==> config.mk <==
export PLATFORM = ihp-sg13g2
export DESIGN_NAME = bus_wait
export DESIGN_NICKNAME = d
export VERILOG_FILES = /design/src/rtl/bus_pkg.sv /design/src/rtl/zp_ram.sv /design/src/rtl/bus_wait.sv
export SDC_FILE = /design/constraint.sdc
export NUM_CORES = 2
export LEC_CHECK = 0
export ABC_AREA = 1
export BUFFER_PORTS_ARGS = -buffer_cell sg13g2_buf_1
export CAP_MARGIN = 0
export CORE_MARGIN = 22
export CORE_UTILIZATION = 35
export CTS_CLUSTER_SIZE = 5
export DETAILED_ROUTE_END_ITERATION = 6
export SETUP_SLACK_MARGIN = 0.3
export SLEW_MARGIN = 20
export SYNTH_ARGS = -nofsm -noshare
export SYNTH_HDL_FRONTEND = slang
export SYNTH_SLANG_ARGS = --single-unit
export TNS_END_PERCENT = 10
==> constraint.sdc <==
create_clock -name clk -period 1.9 [get_ports clk]
set_input_delay 0.19 -clock clk [delete_from_list [all_inputs] [get_ports clk]]
set_output_delay 0.19 -clock clk [all_outputs]
set_load 0.01 [all_outputs]
==> src/rtl/bus_pkg.sv <==
// Shared types and constants for the bus_wait responder.
//   state_e    : responder FSM states (StPend only reachable with posted writes)
//   di_sel_e   : registered DI source select (slow read register or internal RAM)
//   FastTopDefault : default top address of the internal-RAM window
//   is_fast()  : window decode helper
package bus_pkg;

  typedef enum logic [1:0] {
    StIdle = 2'd0,
    StReq  = 2'd1,
    StPend = 2'd2
  } state_e;

  typedef enum logic {
    DiSlow = 1'b0,
    DiRam  = 1'b1
  } di_sel_e;

  // Zero page plus stack.
  localparam logic [15:0] FastTopDefault = 16'h01FF;

  function automatic logic is_fast(input logic [15:0] addr, input logic [15:0] top);
    return addr <= top;
  endfunction

endpackage

==> src/rtl/zp_ram.sv <==
// Single-port synchronous RAM, 2**AW x 8, for the zero-page/stack window.
// Ports:
//   clk   : clock
//   en    : access enable for this cycle
//   we    : 1 = write wdata at addr, 0 = read addr into rdata
//   addr  : word address
//   wdata : write data
//   rdata : registered read data; only updated by a read, so it holds otherwise
// Contents are not reset.
module zp_ram #(
  parameter int unsigned AW = 9
) (
  input  logic          clk,
  input  logic          en,
  input  logic          we,
  input  logic [AW-1:0] addr,
  input  logic [7:0]    wdata,
  output logic [7:0]    rdata
);

  logic [7:0] mem [2**AW];

  always_ff @(posedge clk) begin
    if (en) begin
      if (we) begin
        mem[addr] <= wdata;
      end else begin
        rdata <= mem[addr];
      end
    end
  end

endmodule

==> src/rtl/bus_wait.sv <==
// Memory-bus responder for a 65C02 core. Accesses at or below FAST_TOP hit an
// internal synchronous RAM with no wait states; everything else is forwarded to
// an external req/ack port while RDY is held low.
// Optional feature macro: BUS_WAIT_POSTED_WRITE_EN -- slow writes are posted into
// a one-entry buffer (RDY stays high) and drained in the background; a slow access
// arriving while the buffer drains waits in StPend.
// Ports:
//   clk, reset          : clock, synchronous active-high reset
//   AB, DO, WE          : CPU address, write data, write enable
//   DI, RDY             : read data to CPU, registered ready (1 = CPU advances)
//   mem_req, mem_we     : external request (held until ack), external write
//   mem_addr, mem_wdata : external address / write data, stable while mem_req
//   mem_ack, mem_rdata  : single-cycle completion strobe, read data valid with it
module bus_wait
  import bus_pkg::*;
#(
  parameter logic [15:0] FAST_TOP = FastTopDefault,
  parameter int unsigned FAST_AW  = 9  // 2**FAST_AW must exceed FAST_TOP
) (
  input  logic        clk,
  input  logic        reset,
  input  logic [15:0] AB,
  input  logic [7:0]  DO,
  input  logic        WE,
  output logic [7:0]  DI,
  output logic        RDY,
  output logic        mem_req,
  output logic        mem_we,
  output logic [15:0] mem_addr,
  output logic [7:0]  mem_wdata,
  input  logic        mem_ack,
  input  logic [7:0]  mem_rdata
);

  state_e      state_q, state_d;
  di_sel_e     sel_q, sel_d;
  logic        rdy_q, rdy_d;
  logic        mem_req_q, mem_req_d;
  logic        mem_we_q, mem_we_d;
  logic [15:0] mem_addr_q, mem_addr_d;
  logic [7:0]  mem_wdata_q, mem_wdata_d;
  logic [7:0]  slow_q, slow_d;
  logic [7:0]  ram_rdata;

  logic accept;
  logic fast;
  logic slow_accept;
  logic ram_en;

`ifdef BUS_WAIT_POSTED_WRITE_EN
  logic        pend_valid_q, pend_valid_d;
  logic        pend_we_q, pend_we_d;
  logic [15:0] pend_addr_q, pend_addr_d;
  logic [7:0]  pend_wdata_q, pend_wdata_d;
`endif

  // The core only advances while RDY is high, so RDY doubles as the accept qualifier.
  assign accept      = rdy_q;
  assign fast        = is_fast(AB, FAST_TOP);
  assign slow_accept = accept & ~fast;
  // Addresses above FAST_TOP never enable the RAM, so aliasing of the
  // truncated address is harmless.
  assign ram_en      = accept & fast & ~reset;

  zp_ram #(
    .AW(FAST_AW)
  ) u_zp_ram (
    .clk   (clk),
    .en    (ram_en),
    .we    (WE),
    .addr  (AB[FAST_AW-1:0]),
    .wdata (DO),
    .rdata (ram_rdata)
  );

  always_comb begin
    state_d     = state_q;
    sel_d       = sel_q;
    rdy_d       = rdy_q;
    mem_req_d   = mem_req_q;
    mem_we_d    = mem_we_q;
    mem_addr_d  = mem_addr_q;
    mem_wdata_d = mem_wdata_q;
    slow_d      = slow_q;
`ifdef BUS_WAIT_POSTED_WRITE_EN
    pend_valid_d = pend_valid_q;
    pend_we_d    = pend_we_q;
    pend_addr_d  = pend_addr_q;
    pend_wdata_d = pend_wdata_q;
`endif

    if (accept && fast && !WE) begin
      sel_d = DiRam;
    end

    unique case (state_q)
      StIdle: begin
        if (slow_accept) begin
          state_d     = StReq;
          mem_req_d   = 1'b1;
          mem_we_d    = WE;
          mem_addr_d  = AB;
          mem_wdata_d = DO;
`ifdef BUS_WAIT_POSTED_WRITE_EN
          rdy_d       = WE;  // posted write: core keeps running
`else
          rdy_d       = 1'b0;
`endif
        end
      end

      StReq: begin
        if (mem_ack) begin
          mem_req_d = 1'b0;
          if (!mem_we_q) begin
            slow_d = mem_rdata;
            sel_d  = DiSlow;
          end
`ifdef BUS_WAIT_POSTED_WRITE_EN
          if (pend_valid_q || slow_accept) begin
            // Next access waits one cycle so mem_req drops between transactions.
            state_d = StPend;
            rdy_d   = 1'b0;
            if (slow_accept) begin
              pend_valid_d = 1'b1;
              pend_we_d    = WE;
              pend_addr_d  = AB;
              pend_wdata_d = DO;
            end
          end else begin
            state_d = StIdle;
            rdy_d   = 1'b1;
          end
`else
          state_d = StIdle;
          rdy_d   = 1'b1;
`endif
        end
`ifdef BUS_WAIT_POSTED_WRITE_EN
        else if (slow_accept) begin
          // Buffer still draining: park the new access and stall the core.
          pend_valid_d = 1'b1;
          pend_we_d    = WE;
          pend_addr_d  = AB;
          pend_wdata_d = DO;
          rdy_d        = 1'b0;
        end
`endif
      end

      StPend: begin
`ifdef BUS_WAIT_POSTED_WRITE_EN
        // Parked access completes as an ordinary stalling slow access.
        state_d      = StReq;
        mem_req_d    = 1'b1;
        mem_we_d     = pend_we_q;
        mem_addr_d   = pend_addr_q;
        mem_wdata_d  = pend_wdata_q;
        pend_valid_d = 1'b0;
        rdy_d        = 1'b0;
`else
        state_d = StIdle;
        rdy_d   = 1'b1;
`endif
      end

      default: begin
        state_d   = StIdle;
        rdy_d     = 1'b1;
        mem_req_d = 1'b0;
      end
    endcase
  end

  always_ff @(posedge clk) begin
    if (reset) begin
      state_q     <= StIdle;
      sel_q       <= DiSlow;
      rdy_q       <= 1'b1;
      mem_req_q   <= 1'b0;
      mem_we_q    <= 1'b0;
      mem_addr_q  <= 16'h0000;
      mem_wdata_q <= 8'h00;
      slow_q      <= 8'h00;
    end else begin
      state_q     <= state_d;
      sel_q       <= sel_d;
      rdy_q       <= rdy_d;
      mem_req_q   <= mem_req_d;
      mem_we_q    <= mem_we_d;
      mem_addr_q  <= mem_addr_d;
      mem_wdata_q <= mem_wdata_d;
      slow_q      <= slow_d;
    end
  end

`ifdef BUS_WAIT_POSTED_WRITE_EN
  always_ff @(posedge clk) begin
    if (reset) begin
      pend_valid_q <= 1'b0;
      pend_we_q    <= 1'b0;
      pend_addr_q  <= 16'h0000;
      pend_wdata_q <= 8'h00;
    end else begin
      pend_valid_q <= pend_valid_d;
      pend_we_q    <= pend_we_d;
      pend_addr_q  <= pend_addr_d;
      pend_wdata_q <= pend_wdata_d;
    end
  end
`endif

  // Reset selects the slow register, which resets to 0, so DI resets to 0
  // without resetting the RAM output register.
  assign DI        = (sel_q == DiRam) ? ram_rdata : slow_q;
  assign RDY       = rdy_q;
  assign mem_req   = mem_req_q;
  assign mem_we    = mem_we_q;
  assign mem_addr  = mem_addr_q;
  assign mem_wdata = mem_wdata_q;

endmodule

==> qor.yml <==
cts:
  numClockSinks: 4140
  htreeDepth: 7
  clkTransAtPathRegs_ps: 20
  cts_tree: "done"
  cts_inserted_buffers: 1025
  clock_path_buffers: 5
  insertion_delay_ps: 590
  root_buffer: "buf_16"
die:
  initial_core_util_pct: 35.15
  design.die.area_um2: 1142000
  coreArea_um2: 1045000
  ioPinCount: 71
  tapCellCount: 0
  num_rows: 270
  die_h_mm: 1.069
  die_x_mm: 1.069
sta:
  final.min_clock_period_ps: 1907
  hold_viol: 0
  rsz0062_at_grt: "true"
  slew_headroom_pct: 78.85
  fin_tns_setup_ps: -6.869
  fmax_mhz: 524.4
  timing.final.crit_share_pct: 100.4
  setup_viol: 1
  slew_violations: 0
  hold_slack_ps: 208.3
  tightest_slew_ps: 530.3
  worst_slack_ps: -6.869
  skew_ps: 29.28
  drv_fanout: 4
critical_path:
  reg2reg_depth: 14
  worst_setup_path_start_kind: "input pin"
  cp.arrival_ps: 2370
  r2r_slack_ps: 270
  slowest_stage: "buf_1"
  slowest_delay_ps: 310
  cp_common_cell: "nand2_1"
  cp.required_ps: 2370
  r2r-start: "u_zp_ram.mem[114][0]"
  path_depth: 19
  crit_family: "simple AND/OR/NAND/NOR gates"
  worst-path-max-fanout: 7
  path_class: "input pin to flip-flop"
  critPathBufInv: 6
  critical_path.startpoint: "AB[1]"
  crit_end: "u_zp_ram.rdata[0]"
  crit_path_end_kind: "flip-flop"
  crit_chain: "buf_8 > buf_8 > buf_2 > buf_1 > buf_1 > nand3_1 > nand2_1 > nor2_1 > nor2_1 > nor2_1 > nand2_1 > nand2_1 > nand2_1 > nor2_2 > nor2_2 > buf_8 > nor3_2 > nor2b_2 > nor2b_1"
  reg2reg_to: "u_zp_ram.rdata[0]"
synth:
  ys_types: 26
  yosysWarnings: 1
  ys.flop_type: "dfrbpq_1"
  netlist_area_um2: 367400
  seq_area_frac_synth_pct: 55.20
  avgSynthCellArea_um2: 16.74
  netlist_instances: 21950
  ys_ff_latch: 4140
layout:
  fin_nets: 29240
  drive_above_1_share_pct: 15.23
  fin_util_pct: 44.77
  synthToLayoutAreaGrowth_pct: 27.39
detailed_routing:
  routed.top_layer: "Metal5"
  drtIter0Drc: 11060
  drc_errors: 0
  first_pass_iters: 5
  drtAntennaViolNets: 0
  vias: 173700
  via_per_inst: 5.936
  routedWlPerCell_um: 31.69
  wl_metal4_mm: 48.55
  drt-total-wl_mm: 927.4
  routedLengthmetal2_mm: 446.5
  wl_metal3_mm: 430.9
global_route:
  grt.overflow.total: 0
  grt_pass1_wl_mm: 1335
  grt_max_degree: 17
  antenna_found_initial: 17
  gr-usage-all-layers_pct: 10.06
  first_global_vias: 170900
status:
  outcome: "finished, violations left"
  violations: "max-fanout violations, negative setup slack"
power:
  power.total_mw: 242.0
  ir_drop_mv: 39.27
  leakage_nw: 39480
  power_density_nw_per_um2: 516.9
placed_design:
  preCtsSetupSlack_ps: -1152
  io_buffers: 70
  place_hpwl_mm: 702.0
  gp_congestion: 0.4877
worst_hold_path:
  hold_class: "input pin to flip-flop"
job:
  maxCapViolCount: 0
-- where the power goes --
group	switching, mW	internal (mW)
sequential	0.0653	118
combinational	5.00	2.12
clock	33.7	82.7
-- sequential cells by signal, indices dropped and copies added, names as in the netlist --
name,count
RDY,1
mem_addr,16
mem_wdata,8
mem_we,1
sel_q,1
slow_q,8
state_q,1
u_zp_ram.mem,4096
u_zp_ram.rdata,8
-- cell type report --
type / instances / area [um2]
antenna: 2 / 10.89
clock buffer: 1085 / 49220
fill: 60580 / 577300
inverter: 600 / 3424
multi-input combinational: 14910 / 125000
sequential: 4140 / 202800
tie: 4140 / 30050
timing repair buffer: 4386 / 57530
-- worst min path at each step --
stage | to | start | slack, ps | cells past startpoint
after global routing | mem_addr[3] | AB[3] | 5 | 5
after detailed placement | mem_addr[9] | mem_addr[9] | 280 | 2
after global placement | mem_addr[11] | mem_addr[11] | 270 | 2
final | u_zp_ram.mem[289][6] | DO[6] | 210 | 3
after CTS | mem_addr[2] | AB[2] | 1 | 5
after floorplan | u_zp_ram.mem[274][7] | u_zp_ram.mem[274][7] | 270 | 2
-- what timing repair did --
action | in CTS | in global routing
hold buffers | 53 | 0
endpoints found under the setup margin | 1344 | 1714
pin swaps | 60 | 124
setup buffers | 39 | 33
endpoints found under the hold margin | 97 | 0
gates resized for setup | 283 | 444
-- stage by stage --
step,std cells,cell area (um2)
after floorplan,26090,397500
after global placement,28050,413400
after detailed placement,28050,413500
after CTS,29230,465500
after global routing,29260,468100
final,29270,468100
-- kinds of logic (layout without fill, tap and decap cells) --
family          after synthesis  after routing  share of synthesized area, %
compound gates             6516           6516                         16.66
buf+inv                    2893           6071                         11.25
flops                      4140           4140                         55.20
other cells                   1           4142                      0.001975
simple gates               8396           8396                         16.89
-- cells in the mapped netlist (6+ instances only) --
cell | number | share of area (%)
nor3_2 | 12 | 0.053
inv_8 | 6 | 0.030
inv_4 | 6 | 0.018
inv_2 | 6 | 0.012
buf_1 | 491 | 0.97
buf_16 | 82 | 1.0
nand3_1 | 137 | 0.34
nor2_1 | 1514 | 3.0
a21oi_1 | 666 | 1.6
buf_8 | 721 | 4.6
o21ai_1 | 4673 | 12
nand2_1 | 6522 | 13
dfrbpq_1 | 4140 | 55
buf_2 | 157 | 0.39
inv_1 | 582 | 0.86
a22oi_1 | 1174 | 3.5
nor2b_1 | 9 | 0.022
nor2_2 | 75 | 0.22
nand2_2 | 117 | 0.35
buf_4 | 842 | 3.3
-- worst min-delay path: cells and delay by family --
family / cells / cell delay [ps]
buf+inv: 2 / 350
compound gates: 1 / 170
-- routing by layer --
layer | up-vias | GRT usage [%]
Metal5 | - | 0.02330
Metal4 | 100 | 0.4318
Metal3 | 5687 | 17.28
Metal2 | 81590 | 22.97
Metal1 | 86350 | -
-- cells in the final DEF (no fill, tap or decap) --
| cell type | synthesis | layout |
|---|---|---|
| inv_2 | 6 | 9 |
| a22oi_1 | 1174 | 1174 |
| nor2_2 | 75 | 257 |
| nand2b_1 | 2 | 2 |
| a21oi_2 | 3 | 33 |
| dfrbpq_2 | 0 | 17 |
| dlygate4sd3_1 | 0 | 53 |
| nor2b_2 | 4 | 5 |
| inv_8 | 6 | 4 |
| nor2_1 | 1514 | 1332 |
| buf_8 | 721 | 608 |
| o21ai_1 | 4673 | 4673 |
| a21oi_1 | 666 | 636 |
| inv_16 | 0 | 2 |
| dfrbpq_1 | 4140 | 4123 |
| buf_2 | 157 | 725 |
| buf_16 | 82 | 1224 |
| nor2b_1 | 9 | 8 |
| inv_4 | 6 | 6 |
| nand2_2 | 117 | 359 |
| nand2_1 | 6522 | 6280 |
| antennanp | 0 | 2 |
| nand3_1 | 137 | 137 |
| and2_1 | 1 | 1 |
| tiehi | 1 | 4140 |
| inv_1 | 582 | 579 |
| buf_4 | 842 | 1196 |
| nor3_1 | 3 | 3 |
| buf_1 | 491 | 1665 |
| nor3_2 | 12 | 12 |
Power figures use the tool's default switching activity.
